### src/rtl/lsu_mem_port_pkg.sv
// Shared types and helpers for the load/store unit memory port:
// FSM states, access sizes, byte counts and the alignment check.
package lsu_pkg;

    typedef enum logic [1:0] {
        IDLE = 2'd0,
        REQ  = 2'd1,
        WAIT = 2'd2,
        RESP = 2'd3
    } lsu_state_e;

    typedef enum logic [1:0] {
        SZ_B = 2'd0,
        SZ_H = 2'd1,
        SZ_W = 2'd2,
        SZ_D = 2'd3
    } lsu_size_e;

    function automatic logic [3:0] size_bytes(input lsu_size_e sz);
        logic [3:0] nb;
        case (sz)
            SZ_B:    nb = 4'd1;
            SZ_H:    nb = 4'd2;
            SZ_W:    nb = 4'd4;
            SZ_D:    nb = 4'd8;
            default: nb = 4'd1;
        endcase
        return nb;
    endfunction

    // Natural alignment: address must be a multiple of the access size.
    function automatic logic is_misaligned(input logic [2:0] addr_lo, input lsu_size_e sz);
        logic bad;
        case (sz)
            SZ_B:    bad = 1'b0;
            SZ_H:    bad = addr_lo[0];
            SZ_W:    bad = |addr_lo[1:0];
            SZ_D:    bad = |addr_lo[2:0];
            default: bad = 1'b1;
        endcase
        return bad;
    endfunction

endpackage

### src/rtl/lsu_mem_port_if.sv
// Core-side request/response channel and data-memory port of the LSU.
// slave = the LSU itself, master = the surrounding core and memory.
interface lsu_mem_port_if #(
    parameter int XLEN = 32,
    parameter int AW   = 32
);
    localparam int MW = XLEN / 8;

    logic            req_valid;
    logic            req_ready;
    logic            req_wen;
    logic [1:0]      req_size;
    logic            req_unsigned;
    logic [AW-1:0]   req_addr;
    logic [XLEN-1:0] req_wdata;
    logic            resp_valid;
    logic [XLEN-1:0] resp_rdata;
    logic            resp_err;

    logic            mem_req_valid;
    logic            mem_req_ready;
    logic            mem_wen;
    logic [AW-1:0]   mem_addr;
    logic [XLEN-1:0] mem_wdata;
    logic [MW-1:0]   mem_wmask;
    logic            mem_resp_valid;
    logic [XLEN-1:0] mem_rdata;

    modport slave (
        input  req_valid, req_wen, req_size, req_unsigned, req_addr, req_wdata,
        input  mem_req_ready, mem_resp_valid, mem_rdata,
        output req_ready, resp_valid, resp_rdata, resp_err,
        output mem_req_valid, mem_wen, mem_addr, mem_wdata, mem_wmask
    );

    modport master (
        output req_valid, req_wen, req_size, req_unsigned, req_addr, req_wdata,
        output mem_req_ready, mem_resp_valid, mem_rdata,
        input  req_ready, resp_valid, resp_rdata, resp_err,
        input  mem_req_valid, mem_wen, mem_addr, mem_wdata, mem_wmask
    );

endinterface

### src/rtl/lsu_mem_port_lane_align.sv
// Byte-lane steering: store data/mask shifted into the aligned word,
// load data extracted from the aligned word and sign/zero-extended.
module lsu_lane_align
    import lsu_pkg::*;
#(
    parameter  int XLEN = 32,
    localparam int MW   = XLEN / 8,
    localparam int OW   = $clog2(MW)
) (
    input  lsu_size_e       size,
    input  logic            is_unsigned,
    input  logic            wen,
    input  logic [OW-1:0]   off,
    input  logic [XLEN-1:0] wdata,
    input  logic [XLEN-1:0] rdata,
    output logic [XLEN-1:0] store_data,
    output logic [MW-1:0]   store_mask,
    output logic [XLEN-1:0] load_data
);

    logic [OW+2:0]   shamt_s;
    logic [7:0]      base_s;
    logic [MW-1:0]   mask_s;
    logic [XLEN-1:0] ld_shift_s;
    logic [63:0]     ld64_s;
    logic [63:0]     ext_s;
    logic            sgn_s;

    // Lane shift, byte-enable generation and load extension.
    always_comb begin
        shamt_s    = {off, 3'b000};
        store_data = wdata << shamt_s;
        base_s     = 8'((16'd1 << size_bytes(size)) - 16'd1);
        mask_s     = base_s[MW-1:0] << off;
        if (wen) begin
            store_mask = mask_s;
        end else begin
            store_mask = {MW{1'b0}};
        end

        ld_shift_s          = rdata >> shamt_s;
        ld64_s              = {64{1'b0}};
        ld64_s[XLEN-1:0]    = ld_shift_s;
        sgn_s               = 1'b0;
        ext_s               = ld64_s;
        case (size)
            SZ_B: begin
                sgn_s = ~is_unsigned & ld64_s[7];
                ext_s = {{56{sgn_s}}, ld64_s[7:0]};
            end
            SZ_H: begin
                sgn_s = ~is_unsigned & ld64_s[15];
                ext_s = {{48{sgn_s}}, ld64_s[15:0]};
            end
            SZ_W: begin
                sgn_s = ~is_unsigned & ld64_s[31];
                ext_s = {{32{sgn_s}}, ld64_s[31:0]};
            end
            SZ_D: begin
                ext_s = ld64_s;
            end
            default: begin
                ext_s = ld64_s;
            end
        endcase
        load_data = ext_s[XLEN-1:0];
    end

endmodule

### src/rtl/lsu_mem_port.sv
// Multi-cycle load/store unit: latches one core access, issues it on the
// data-memory port and returns a single-cycle response pulse.
module lsu_mem_port
    import lsu_pkg::*;
#(
    parameter int XLEN = 32,
    parameter int AW   = 32
) (
    input logic          clk,
    input logic          rst,
    lsu_mem_port_if.slave bus
);

    localparam int MW = XLEN / 8;
    localparam int OW = $clog2(MW);

    lsu_state_e      state_r;
    lsu_state_e      state_s;
    lsu_size_e       req_size_s;
    lsu_size_e       size_r;
    logic            wen_r;
    logic            uns_r;
    logic            err_r;
    logic            bad_s;
    logic [AW-1:0]   addr_r;
    logic [XLEN-1:0] wdata_r;
    logic [XLEN-1:0] rdata_r;
    logic [XLEN-1:0] store_data_s;
    logic [MW-1:0]   store_mask_s;
    logic [XLEN-1:0] load_data_s;

    assign req_size_s = lsu_size_e'(bus.req_size);
    assign bad_s      = is_misaligned(bus.req_addr[2:0], req_size_s)
                      | ((XLEN == 32) && (req_size_s == SZ_D));

    // State register; reset abandons any in-flight access.
    always_ff @(posedge clk or posedge rst) begin
        if (rst) begin
            state_r <= IDLE;
        end else begin
            state_r <= state_s;
        end
    end

    // Next-state decode.
    always_comb begin
        state_s = state_r;
        case (state_r)
            IDLE: begin
                if (bus.req_valid) begin
                    if (bad_s) begin
                        state_s = RESP;
                    end else begin
                        state_s = REQ;
                    end
                end else begin
                    state_s = IDLE;
                end
            end
            REQ: begin
                if (bus.mem_req_ready) begin
                    state_s = WAIT;
                end else begin
                    state_s = REQ;
                end
            end
            WAIT: begin
                if (bus.mem_resp_valid) begin
                    state_s = RESP;
                end else begin
                    state_s = WAIT;
                end
            end
            RESP:    state_s = IDLE;
            default: state_s = IDLE;
        endcase
    end

    // Request latches and response data capture.
    always_ff @(posedge clk or posedge rst) begin
        if (rst) begin
            wen_r   <= 1'b0;
            size_r  <= SZ_B;
            uns_r   <= 1'b0;
            addr_r  <= {AW{1'b0}};
            wdata_r <= {XLEN{1'b0}};
            err_r   <= 1'b0;
            rdata_r <= {XLEN{1'b0}};
        end else begin
            case (state_r)
                IDLE: begin
                    if (bus.req_valid) begin
                        wen_r   <= bus.req_wen;
                        size_r  <= req_size_s;
                        uns_r   <= bus.req_unsigned;
                        addr_r  <= bus.req_addr;
                        wdata_r <= bus.req_wdata;
                        err_r   <= bad_s;
                        rdata_r <= {XLEN{1'b0}};
                    end
                end
                WAIT: begin
                    if (bus.mem_resp_valid) begin
                        rdata_r <= wen_r ? {XLEN{1'b0}} : load_data_s;
                    end
                end
                default: begin
                end
            endcase
        end
    end

    lsu_lane_align #(.XLEN(XLEN)) u_align (
        .size        (size_r),
        .is_unsigned (uns_r),
        .wen         (wen_r),
        .off         (addr_r[OW-1:0]),
        .wdata       (wdata_r),
        .rdata       (bus.mem_rdata),
        .store_data  (store_data_s),
        .store_mask  (store_mask_s),
        .load_data   (load_data_s)
    );

    // Every output is a latch or a decode of the state register only.
    assign bus.req_ready     = (state_r == IDLE);
    assign bus.mem_req_valid = (state_r == REQ);
    assign bus.resp_valid    = (state_r == RESP);
    assign bus.resp_err      = (state_r == RESP) & err_r;
    assign bus.resp_rdata    = (state_r == RESP) ? rdata_r : {XLEN{1'b0}};
    assign bus.mem_wen       = wen_r;
    assign bus.mem_addr      = {addr_r[AW-1:OW], {OW{1'b0}}};
    assign bus.mem_wdata     = store_data_s;
    assign bus.mem_wmask     = store_mask_s;

endmodule

### src/flat_wrapper.sv
// flat-port wrapper written by rule: the top's interface ports become plain ports
module lsu_mem_port_flat import lsu_pkg::*;
#(
    parameter int XLEN = 32,
    parameter int AW   = 32
)
  (clk, rst, bus_req_valid, bus_req_wen, bus_req_size, bus_req_unsigned, bus_req_addr, bus_req_wdata, bus_mem_req_ready, bus_mem_resp_valid, bus_mem_rdata, bus_req_ready, bus_resp_valid, bus_resp_rdata, bus_resp_err, bus_mem_req_valid, bus_mem_wen, bus_mem_addr, bus_mem_wdata, bus_mem_wmask);
  lsu_mem_port_if #(.XLEN(XLEN), .AW(AW)) bus_i ();
  input logic clk;
  input logic rst;
  input wire logic [$bits(bus_i.req_valid)-1:0] bus_req_valid;
  input wire logic [$bits(bus_i.req_wen)-1:0] bus_req_wen;
  input wire logic [$bits(bus_i.req_size)-1:0] bus_req_size;
  input wire logic [$bits(bus_i.req_unsigned)-1:0] bus_req_unsigned;
  input wire logic [$bits(bus_i.req_addr)-1:0] bus_req_addr;
  input wire logic [$bits(bus_i.req_wdata)-1:0] bus_req_wdata;
  input wire logic [$bits(bus_i.mem_req_ready)-1:0] bus_mem_req_ready;
  input wire logic [$bits(bus_i.mem_resp_valid)-1:0] bus_mem_resp_valid;
  input wire logic [$bits(bus_i.mem_rdata)-1:0] bus_mem_rdata;
  output wire logic [$bits(bus_i.req_ready)-1:0] bus_req_ready;
  output wire logic [$bits(bus_i.resp_valid)-1:0] bus_resp_valid;
  output wire logic [$bits(bus_i.resp_rdata)-1:0] bus_resp_rdata;
  output wire logic [$bits(bus_i.resp_err)-1:0] bus_resp_err;
  output wire logic [$bits(bus_i.mem_req_valid)-1:0] bus_mem_req_valid;
  output wire logic [$bits(bus_i.mem_wen)-1:0] bus_mem_wen;
  output wire logic [$bits(bus_i.mem_addr)-1:0] bus_mem_addr;
  output wire logic [$bits(bus_i.mem_wdata)-1:0] bus_mem_wdata;
  output wire logic [$bits(bus_i.mem_wmask)-1:0] bus_mem_wmask;
  assign bus_i.req_valid = bus_req_valid;
  assign bus_i.req_wen = bus_req_wen;
  assign bus_i.req_size = bus_req_size;
  assign bus_i.req_unsigned = bus_req_unsigned;
  assign bus_i.req_addr = bus_req_addr;
  assign bus_i.req_wdata = bus_req_wdata;
  assign bus_i.mem_req_ready = bus_mem_req_ready;
  assign bus_i.mem_resp_valid = bus_mem_resp_valid;
  assign bus_i.mem_rdata = bus_mem_rdata;
  assign bus_req_ready = bus_i.req_ready;
  assign bus_resp_valid = bus_i.resp_valid;
  assign bus_resp_rdata = bus_i.resp_rdata;
  assign bus_resp_err = bus_i.resp_err;
  assign bus_mem_req_valid = bus_i.mem_req_valid;
  assign bus_mem_wen = bus_i.mem_wen;
  assign bus_mem_addr = bus_i.mem_addr;
  assign bus_mem_wdata = bus_i.mem_wdata;
  assign bus_mem_wmask = bus_i.mem_wmask;
  lsu_mem_port #(.XLEN(XLEN), .AW(AW)) u_core (.clk(clk), .rst(rst), .bus(bus_i));
endmodule
### config.mk
export PLATFORM = asap7
export DESIGN_NAME = lsu_mem_port_flat
export DESIGN_NICKNAME = d
export VERILOG_FILES = /design/src/rtl/lsu_mem_port_pkg.sv /design/src/rtl/lsu_mem_port_if.sv /design/src/rtl/lsu_mem_port_lane_align.sv /design/src/rtl/lsu_mem_port.sv /design/src/flat_wrapper.sv
export SDC_FILE = /design/constraint.sdc
export NUM_CORES = 1
export LEC_CHECK = 0
export BUFFER_PORTS_ARGS = -buffer_cell BUFx2_ASAP7_75t_R
export CAP_MARGIN = 40
export CORE_MARGIN = 1.5
export CORE_UTILIZATION = 57
export CORNER = BC
export DETAILED_ROUTE_END_ITERATION = 7
export GPL_ROUTABILITY_DRIVEN = 0
export PLACE_DENSITY = 0.91
export REMOVE_ABC_BUFFERS = 1
export SLEW_MARGIN = 20
export SYNTH_ARGS = -nofsm -noshare
export SYNTH_HDL_FRONTEND = slang
export SYNTH_SLANG_ARGS = --single-unit
### constraint.sdc
# times in ps, capacitances in fF
create_clock -name clk -period 290 [get_ports clk]
set_input_delay 14.5 -clock clk [delete_from_list [all_inputs] [get_ports clk]]
set_output_delay 14.5 -clock clk [all_outputs]
set_load 1 [all_outputs]
Yosys cells after proc, flatten, opt, wreduce, memory -nomap -nowiden
Index checks and enable logic that the tools add are counted.
W data, S select, Z words.

operators by class
  shift-type cells = 4
  bitwise operators = 5
  muxes and demuxes = 14
  $add $sub $neg = 1
  reductions and logical operators = 8
  eq/ne operators = 11

operators by type and width
  operator               number
  $mux W32               4
  $pmux W32 S4           1
  $pmux W32 S2           1
  $shl A32 B5 Y32        1
  $shr A32 B5 Y32        1
  $pmux W4 S4            1
  $eq A2 B2 Y1 const B   6
  $pmux W2 S4            1
  $eq A2 B1 Y1 const B   3
  $logic_not A2 Y1       3
  $mux W2                3
  $mux W4                1
  $ne A2 B2 Y1 const B   2
  $pmux W1 S4            1
  $shl A1 B4 Y4 const A  1
  $shl A4 B2 Y4          1
  $sub A4 B1 Y4 const B  1
  $and A1 B1 Y1          3
  $reduce_and A3 Y1      1
  $reduce_or A3 Y1       1
  $reduce_and A2 Y1      1
  $reduce_bool A2 Y1     1
  $reduce_or A2 Y1       1
  $mux W1                1
  other kinds (2)        2

word-level totals
  register bits after elaboration = 103
  word-level logic and storage cells = 51
  output and inout port bits = 105

Logic depth before layout (Yosys ltp)
Gate-level depths: netlist (run 1).

  depth after elaboration = 6
  mapped depth = 7
  gate-level depth less buffers = 5

By module
From an unflattened synthesis (run 1), not the netlist that was laid out.

second synthesis, totals
  cell total of the unflattened synthesis = 790
  area, all modules = 97.453 sq um

modules (own cells, without submodules)
  module          cells an instance  area an instance (sq um)  instances
  lsu_mem_port    533                74.037                    1
  lsu_lane_align  257                23.415                    1

Worst setup path before layout (run 1)
Ideal clock, no wire load.

  path kind = register to register
  start point = reg u_core.addr_r[0]
  end point = reg u_core.rdata_r[10]
  setup time = 15.3 ps
  setup slack = 95.5 ps
  stages on the path, launching flop included = 7
  arrival = 179.2 ps
  period minus slack after synthesis = 194.5 ps
  cells stage by stage = DFFASRHQNx1 > INVx2 > OA211x2 > OR5x1 > BUFx2 > AO21x1 > OAI21x1

on the way
  cells in the longest elaborated chain, start to end = 6

ends and longest elaborated chain
  what                      line                           RTL
  start: declaration        lsu_mem_port.sv:25             logic [AW-1:0] addr_r;
  start signal: assignment  lsu_mem_port.sv:85             addr_r <= {AW{1'b0}};
  start signal: assignment  lsu_mem_port.sv:96             addr_r <= bus.req_addr;
  $shr A32 B5 Y32 *         lsu_mem_port_lane_align.sv:41  ld_shift_s = rdata >> shamt_s;
  $and A1 B1 Y1             lsu_mem_port_lane_align.sv:48  sgn_s = ~is_unsigned & ld64_s[7];
  $pmux W32 S4 *            lsu_mem_port_lane_align.sv:46  case (size)
  $mux W32 *                lsu_mem_port.sv:104            rdata_r <= wen_r ? {XLEN{1'b0}} : load_data_s;
  $mux W32 *                lsu_mem_port.sv:103            if (bus.mem_resp_valid) begin
  $pmux W32 S2 *            lsu_mem_port.sv:90             case (state_r)
  end signal: assignment    lsu_mem_port.sv:88             rdata_r <= {XLEN{1'b0}};
  end signal: assignment    lsu_mem_port.sv:99             rdata_r <= {XLEN{1'b0}};
  end signal: assignment    lsu_mem_port.sv:104
  end: declaration          lsu_mem_port.sv:27             logic [XLEN-1:0] rdata_r;

Every way passes the cells marked *; elsewhere a longest branch is shown, timed or not. The select of a mux whose other input is x is not followed.
A chain may end at the register's enable or synchronous reset.

Worst setup path in the final report (run 1)
  start point = reg u_core.addr_r[1]
  end point = out bus_mem_wmask[2]

on the way
  cells in the longest elaborated chain, start to end = 2

ends and longest elaborated chain
  what              line                           RTL
  $shl A4 B2 Y4     lsu_mem_port_lane_align.sv:34  mask_s = base_s[MW-1:0] << off;
  $mux W4           lsu_mem_port_lane_align.sv:35  if (wen) begin
  end: declaration  flat_wrapper.sv:28             output wire logic [$bits(bus_i.mem_wmask)-1:0] bus_mem_wmask;

No other way between the ends.

==> flow_summary.yaml, run 1 <==
sta:
  holdWs_ps: 0.383
  relSlewSlack_pct: 52.0
  final.min_clock_period_ps: 260
  fmax_mhz: 3850
  post-route-period-util_pct: 89.5
  fin_setup_tns_ps: 0
  worstMarginPinSlew_ps: 154
  skew_ps: 3.82
  rsz0062_at_grt: "no"
  finalSetupViolCount: 0
  hold_viol_final: 0
  setup_slack_ps: 30.4
  maxSlewViolCount: 0
clock_network:
  cts_setup_buffers: 0
  ctsHtreeMaxLevel: 3
  cts_buffer_depth: 2
  tritoncts: "done"
  clk_pin_slew_ps: 23
  numCtsBuffers: 9
  clockRootBuffer: "BUFx4"
  clk_latency_ps: 50
  cts_sinks: 103
  cts_resized: 0
placed_design:
  dp_hpwl_um: 1660
  dpl_cell_area_um2: 106
  dpl.cell_count: 1006
  port_buffers: 207
  dp_slack_ps: 80.7
logic_synthesis:
  synth_compound_area_share_pct: 29.8
  synth_area_leaders: "DFFASRHQNx1 44%, AO21x1 9.4%, OA21x2 9.0%"
  synth_cell_types: 28
  yosys-top-cells-count: "103 x DFFASRHQNx1, 95 x AO21x1, 92 x INVx1"
  yosys_warnings: 1
  synth_top_area_share_pct: 44.2
  synthMostInstantiatedCell: "DFFASRHQNx1"
  netlist_area_um2: 88.2
  synth-seq-cells: 103
  synthSimpleGateAreaFrac_pct: 14.4
  async_flop_share_pct: 100
  netlist_instances: 673
  syn_area_per_cell_um2: 0.131
  yosys.area_share.adder_pct: 0
  synth.largest_area_cell: "DFFASRHQNx1"
  synth_comb_area_leader: "compound AO/OA/AOI/OAI gates"
  yosysSeqAreaShare_pct: 44.2
  synth-xor-area-share_pct: 0
  synthFlopType: "DFFASRHQNx1"
setup_path:
  rrSetupSlack_ps: 74
  criticalPathCategory: "flip-flop to output pin"
  r2r_cells: 5
  path_cells: "BUFx3, OA211x2, INVx1, OA211x2, BUFx2"
  crit_path_frequent_cell: "OA211x2"
  worst_r2r_endpoint: "u_core.rdata_r[31]"
  critPathCaptureType: "output pin"
  cpLargestDelayFamily: "flip-flops"
  critPathSlowestCell: "DFFASRHQNx1"
  cpPeakStageDelay_ps: 72
  r2r-start: "u_core.state_r[1]"
  path_buf_inv: 3
  cp_max_fo: 23
  arrival_ps: 245
  start_kind: "flip-flop"
  required_ps: 276
finish:
  antenna_cells: 0
  drive_gt1_share_pct: 51.4
  syn_to_final_growth_pct: 37.5
  nFillCells: 625
  fin_util_pct: 80.4
  num-nets-final: 1220
  post_layout_nonfiller_instances: 1209
  final_cell_area_um2: 121
route:
  route.m4.wl_um: 567
  m2_length_um: 791
  ant_nets: 0
  first_pass_iters: 4
  totalWireLength_um: 2880
  vias: 8614
  via_per_inst: 7.12
  m3_length_um: 1400
  drt-initial-drc-count: 318
  wl_per_cell_um: 2.38
  drc_errors: 0
die:
  dieArea_um2: 238
  die_w_um: 15.4
  initial_core_util_pct: 58.5
  die_h_um: 15.4
  coreArea_um2: 151
  ioPinCount: 210
  rows: 45
grt:
  grt_pass1_vias: 7710
  grt_max_degree: 55
  gr-usage-all-layers_pct: 13.3
  grt_pass1_wl_um: 4110
  overflow: 0
hold_path:
  worstHoldStart: "bus_req_wdata[30]"
  min_path_type: "input port to flip-flop"
  hold-path-endpoint: "u_core.wdata_r[30]"
  hold_depth: 4
pwr:
  leakage_nw: 59.9
  power_mw: 3.43
  powerDensity_nw_per_um2: 28300
  ir_worst_vdd_mv: 7.87
run_status:
  status: "complete, no violations"
flow_run:
  cap_viol_max_count: 0
## cell type report
class / count / area (um^2) / area share, %
inverters: 93 / 4.10 / 3.38
clock inverters: 1 / 0.102 / 0.0841
clock buffers: 14 / 1.81 / 1.49
well taps: 90 / 2.62 / 2.16
tie cells: 105 / 4.59 / 3.79
repair buffers: 408 / 30.0 / 24.8
multi-input cells: 395 / 39.0 / 32.2
flip-flops and latches: 103 / 39.0 / 32.2
## report_power, final
part	internal [mW]	switching, mW
clock	0.159	0.181
combinational	1.03	0.979
sequential	0.884	0.199
## cell usage in the layout (no fill, tap or decap), types with 2 or more instances in the layout
master / Yosys / final
BUFx2: 72 / 396
DFFASRHQNx1: 103 / 103
TIEHIx1: 1 / 103
AO21x1: 95 / 95
INVx1: 92 / 91
OA21x2: 78 / 78
NAND2x1: 52 / 51
NOR2x1: 43 / 43
OA211x2: 36 / 36
AND2x2: 23 / 23
AO221x1: 17 / 17
BUFx3: 6 / 11
AO22x1: 9 / 9
BUFx4: 0 / 9
OR3x1: 8 / 8
OAI21x1: 8 / 8
OR2x2: 8 / 8
AOI21x1: 8 / 8
NAND2x2: 2 / 3
AND3x1: 2 / 2
INVx2: 1 / 2
TIELOx1: 1 / 2
BUFx12: 0 / 2
BUFx8: 0 / 2
BUFx6f: 2 / 2
## layer usage
layer  global-route usage (%)  part of all wire (%)
M7                          0                     0
M6                          0                     0
M5                       3.83                   4.3
M4                       6.77                    20
M3                       26.5                    48
M2                       27.7                    27
## registers in the layout (all words and copies together), names as in the netlist
signal              flops
u_core.addr_r          32
u_core.bus.mem_wen      1
u_core.err_r            1
u_core.rdata_r         32
u_core.size_r           2
u_core.state_r          2
u_core.uns_r            1
u_core.wdata_r         32
## cell families after synthesis
logic type / Yosys count
compound gates: 253
flops: 103
buf+inv: 173
simple gates: 142
other cells: 2
## worst register-to-register path, stage by stage, from the launching register on
cell	delay, ps
DFFASRHQNx1	57
INVx1	15
AND4x2	37
AND3x1	38
AND2x2	30
AO221x1	25
## worst max-delay path by stage
stage	from	slack [ps]	endpoint	cells after the start
after detailed placement	u_core.state_r[1]	81	u_core.rdata_r[29]	5
after global placement	u_core.state_r[1]	84	u_core.rdata_r[27]	5
after global routing	u_core.addr_r[1]	23	bus_mem_wmask[2]	5
final	u_core.addr_r[1]	30	bus_mem_wmask[2]	5
after CTS	u_core.addr_r[1]	34	bus_mem_wmask[2]	5
after floorplan	u_core.addr_r[0]	-97	u_core.rdata_r[15]	5
## what timing repair did
item,in CTS,in global routing
hold endpoints to repair,126,18
setup endpoints to repair,0,0
hold buffers,170,18
Note: power is estimated with default switching activity, not from simulation.
==> run 2: changes to the inputs <==
--- a/config.mk
+++ b/config.mk
@@ -10,6 +10,7 @@
 export CORE_MARGIN = 1.5
 export CORE_UTILIZATION = 57
 export CORNER = BC
+export CTS_BUF_LIST = BUFx16f_ASAP7_75t_R
 export DETAILED_ROUTE_END_ITERATION = 7
 export GPL_ROUTABILITY_DRIVEN = 0
 export PLACE_DENSITY = 0.91
==> flow_summary.yaml, run 2 (same netlist as run 1, synthesis figures left out) <==
setup_path:
  path_cells: "BUFx3, OA211x2, INVx1, OA211x2, BUFx2"
  criticalPathCategory: "flip-flop to output pin"
  start_kind: "flip-flop"
  required_ps: 276
  cpPeakStageDelay_ps: 69
  rrSetupSlack_ps: 76
  cp_max_fo: 23
  critPathSlowestCell: "DFFASRHQNx1"
  path_buf_inv: 3
  crit_path_frequent_cell: "OA211x2"
  critPathCaptureType: "output pin"
  cpLargestDelayFamily: "flip-flops"
  arrival_ps: 228
sta:
  finalSetupViolCount: 0
  maxSlewViolCount: 0
  relSlewSlack_pct: 51.0
  worstMarginPinSlew_ps: 157
  skew_ps: 2.77
  hold_viol_final: 0
  holdWs_ps: 3.72
  final.min_clock_period_ps: 243
  fmax_mhz: 4120
  fin_setup_tns_ps: 0
  post-route-period-util_pct: 83.8
  rsz0062_at_grt: "no"
pwr:
  p_sw_mw: 1.34
  power.share.switching_pct: 38.2
  power_frac_seq_pct: 31.0
  powerDensity_nw_per_um2: 29800
  leakage_nw: 58.4
  p_int_mw: 2.16
  ir_worst_vdd_mv: 8.88
  pwr-share-comb_pct: 54.7
  p_clk_share_pct: 14.3
clock_network:
  clk_pin_slew_ps: 11
  cts_setup_buffers: 0
  numCtsBuffers: 9
  cts_resized: 0
  ctsHtreeMaxLevel: 3
  tritoncts: "done"
  cts_sinks: 103
  postCtsHoldBufs: 77
  cts_buffer_depth: 2
  clk_latency_ps: 37
  clockRootBuffer: "BUFx16f"
placed_design:
  dpl.cell_count: 1006
  port_buffers: 207
  dpl_cell_area_um2: 106
  dp_hpwl_um: 1660
finish:
  regArea_um2: 39.0
  final_cell_mix: "326 x BUFx2, 103 x DFFASRHQNx1, 103 x TIEHIx1, 95 x AO21x1, 92 x INVx1"
  drive_gt1_share_pct: 48.1
  num-nets-final: 1151
  nFillCells: 663
  final_common_cell: "BUFx2"
  post_layout_nonfiller_instances: 1140
  syn_to_final_growth_pct: 33.3
  antenna_cells: 0
  multi_input_area_um2: 39.0
  final_cell_area_um2: 118
  top_regs: "u_core.addr_r (32), u_core.rdata_r (32), u_core.wdata_r (32)"
die:
  rows: 45
  die_h_um: 15.4
  initial_core_util_pct: 58.5
  dieArea_um2: 238
  die_w_um: 15.4
  ioPinCount: 210
  coreArea_um2: 151
route:
  vias: 7981
  drt-initial-drc-count: 267
  via_per_inst: 7.00
  first_pass_iters: 4
  wl_per_cell_um: 2.26
  ant_nets: 0
  drc_errors: 0
  totalWireLength_um: 2580
grt:
  grt_max_degree: 55
  overflow: 0
  grtUsagem2_pct: 24.3
  m4_usage_pct: 6.36
  busiest_layer: "M2"
  grt_pass1_vias: 7004
  gr-usage-all-layers_pct: 11.9
  grt_pass1_wl_um: 3680
  m3_usage_pct: 23.8
run_status:
  status: "complete, no violations"
flow_run:
  cap_viol_max_count: 0
hold_path:
  min_path_type: "input port to flip-flop"
[run 2: tightest hold or removal path: cells and delay by family]
kind,cells,cell delay [ps]
buf+inv,2,23
compound gates,1,16
[run 2: cell type report]
cell class | count | share of cell area (%)
inverters | 93 | 3.48
multi-input cells | 395 | 33.2
tie cells | 105 | 3.90
flip-flops and latches | 103 | 33.2
well taps | 90 | 2.23
clock inverters | 6 | 0.322
repair buffers | 339 | 21.3
clock buffers | 9 | 2.45
[run 2: metal layers]
metal,routed length (um),vias up
M2,726,4119
M1,-,2838
M7,0,-
M4,471,134
M6,0,0
M5,119,2
M3,1260,888
[run 2: power by group through the flow]
stage | sequential [mW] | combinational, mW | clock (mW)
after detailed placement | 1.08 | 1.83 | 0
after global placement | 1.08 | 1.81 | 0
final | 1.08 | 1.92 | 0.502
after floorplan | 1.17 | 1.34 | 0
after global routing | 1.09 | 1.98 | 0.516
after CTS | 1.07 | 1.86 | 0.499
[run 2: worst paths after layout]
path	from	cells past startpoint	to
setup reg to reg	u_core.state_r[1]	5	u_core.rdata_r[30]
max in group asynchronous	rst	3	u_core.rdata_r[12]
hold / removal	bus_req_wdata[3]	3	u_core.wdata_r[3]
min in group asynchronous	rst	2	u_core.wdata_r[11]
hold reg to reg	u_core.rdata_r[14]	1	u_core.rdata_r[14]
setup / recovery	u_core.addr_r[1]	5	bus_mem_wmask[2]
[run 2: stage by stage]
step	util [%]	total power, mW	setup slack, ps
after global routing	78.0	3.59	39.4
final	78.0	3.50	47.1
after CTS	75.9	3.43	50.2
after floorplan	-	2.51	-96.6
after global placement	70.1	2.89	84.3
after detailed placement	70.1	2.91	80.7
==> run 3: changes to the inputs <==
--- a/config.mk
+++ b/config.mk
@@ -8,12 +8,12 @@
 export BUFFER_PORTS_ARGS = -buffer_cell BUFx2_ASAP7_75t_R
 export CAP_MARGIN = 40
 export CORE_MARGIN = 1.5
-export CORE_UTILIZATION = 57
+export CORE_UTILIZATION = 53
 export CORNER = BC
 export CTS_BUF_LIST = BUFx16f_ASAP7_75t_R
 export DETAILED_ROUTE_END_ITERATION = 7
 export GPL_ROUTABILITY_DRIVEN = 0
-export PLACE_DENSITY = 0.91
+export PLACE_DENSITY = 0.86
 export REMOVE_ABC_BUFFERS = 1
 export SLEW_MARGIN = 20
 export SYNTH_ARGS = -nofsm -noshare
==> constraint.sdc (replaced) <==
# times in ps, capacitances in fF
create_clock -name clk -period 240 [get_ports clk]
set_input_delay 12 -clock clk [delete_from_list [all_inputs] [get_ports clk]]
set_output_delay 12 -clock clk [all_outputs]
set_load 1 [all_outputs]
==> flow_summary.yaml, run 3 (same netlist as run 1, synthesis figures left out) <==
finish:
  nFillCells: 747
  syn_to_final_growth_pct: 36.5
  multi_input_area_um2: 39.0
  post_layout_nonfiller_instances: 1175
  antenna_cells: 0
  num-nets-final: 1181
  top_regs: "u_core.addr_r (32), u_core.rdata_r (32), u_core.wdata_r (32)"
  drive_gt1_share_pct: 49.6
  regArea_um2: 39.0
  final_common_cell: "BUFx2"
  final_cell_mix: "350 x BUFx2, 103 x DFFASRHQNx1, 103 x TIEHIx1, 95 x AO21x1, 92 x INVx1"
clock_network:
  clockRootBuffer: "BUFx16f"
  tritoncts: "done"
  cts_buffer_depth: 2
  clk_pin_slew_ps: 12
  cts_sinks: 103
  numCtsBuffers: 9
  clk_latency_ps: 41
  ctsHtreeMaxLevel: 3
placed_design:
  dp_slack_ps: 21.6
  dpl.cell_count: 1015
  port_buffers: 207
  dp_hpwl_um: 1700
sta:
  maxSlewViolCount: 0
  post-route-period-util_pct: 97.9
  setup_slack_ps: 4.94
  worstMarginPinSlew_ps: 94.5
  rsz0062_at_grt: "no"
  finalSetupViolCount: 0
  holdWs_ps: -0.0238
  final.min_clock_period_ps: 235
  fmax_mhz: 4250
  hold_viol_final: 1
  skew_ps: 5.80
  relSlewSlack_pct: 70.5
route:
  via_per_inst: 6.84
  drt-initial-drc-count: 298
  vias: 8039
  wl_per_cell_um: 2.15
  ant_nets: 0
  first_pass_iters: 4
  totalWireLength_um: 2530
  drc_errors: 0
flow_run:
  cap_viol_max_count: 0
setup_path:
  criticalPathCategory: "flip-flop to output pin"
  arrival_ps: 223
  critPathCaptureType: "output pin"
  required_ps: 228
  cp_max_fo: 41
  start_kind: "flip-flop"
grt:
  grt_pass1_vias: 7323
  grt_pass1_wl_um: 3860
  overflow: 0
  grt_max_degree: 52
  gr-usage-all-layers_pct: 12.0
run_status:
  violations: "hold timing"
  status: "finished, violations left"
die:
  ioPinCount: 210
  initial_core_util_pct: 54.1
  die_h_um: 15.9
  die_w_um: 15.9
  coreArea_um2: 163
  rows: 47
  dieArea_um2: 253
pwr:
  powerDensity_nw_per_um2: 35500
  ir_worst_vdd_mv: 11.1
  leakage_nw: 60.4
  power_mw: 4.27
hold_path:
  min_path_type: "input port to flip-flop"
==> run 3: changes by cell type in the layout (fill, tap and decap cells not counted) <==
cell | previous run | this run
INVx2 | 6 | 3
BUFx4 | 0 | 1
INVx5 | 1 | 4
INVx4 | 0 | 1
BUFx2 | 326 | 350
BUFx3 | 11 | 13
BUFx6f | 2 | 5
==> run 3: critical path, stage by stage, from the launching register on <==
cell and delay (ps):
DFFASRHQNx1 51, BUFx3 43, OA211x2 47, AO21x1 17
BUFx2 15
==> run 3: final timing paths <==
kind	to	slack, ps	cells past startpoint	start
worst max register to register	u_core.rdata_r[0]	24	6	u_core.addr_r[0]
worst max-delay path	bus_mem_wdata[28]	5	4	u_core.addr_r[0]
max in group asynchronous	u_core.rdata_r[18]	159	4	rst
worst min-delay path	u_core.addr_r[0]	-0.02	3	bus_req_addr[0]
min in group asynchronous	u_core.addr_r[5]	0.7	3	rst
worst min register to register	u_core.rdata_r[9]	40	1	u_core.rdata_r[9]
==> run 3: power by group <==
part / total (mW) / internal, mW / switching, mW
Combinational: 2.34 / 1.22 / 1.12
Sequential: 1.30 / 1.08 / 0.223
Clock: 0.634 / 0.358 / 0.276
==> run 3: routing by layer <==
layer,part of all wire (%),track usage [%],vias to the layer above,wire length [um]
M1,-,-,2899,-
M2,31,25.8,4207,775
M3,47,23.7,834,1190
M4,18,6.14,97,461
M5,3.9,3.27,2,99
M6,0,0,0,0
M7,0,0,-,0
==> run 3: area by class of cell <==
| type | count | area share [%] |
|---|---|---|
| well taps | 94 | 2.28 |
| multi-input cells | 395 | 32.4 |
| tie cells | 105 | 3.81 |
| repair buffers | 369 | 22.8 |
| clock buffers | 9 | 2.40 |
| inverters | 93 | 3.40 |
| flip-flops and latches | 103 | 32.4 |
| clock inverters | 7 | 0.496 |
==> run 3: per-stage QoR <==
stage          setup TNS (ps)  util (%)  area [um^2]
6_report                    0      73.9          120
3_5_place_dp                0      65.3          106
4_1_cts                     0      73.9          120
5_1_grt                     0      73.9          120
2_1_floorplan          -15534         -         86.7
3_3_place_gp                0      65.3          106
==> run 3: what timing repair did <==
item | in CTS | in global routing
hold buffers | 143 | 0
endpoints found under the setup margin | 30 | 0
hold endpoints to repair | 103 | 0
setup buffers | 1 | 0
resized for setup | 1 | 0
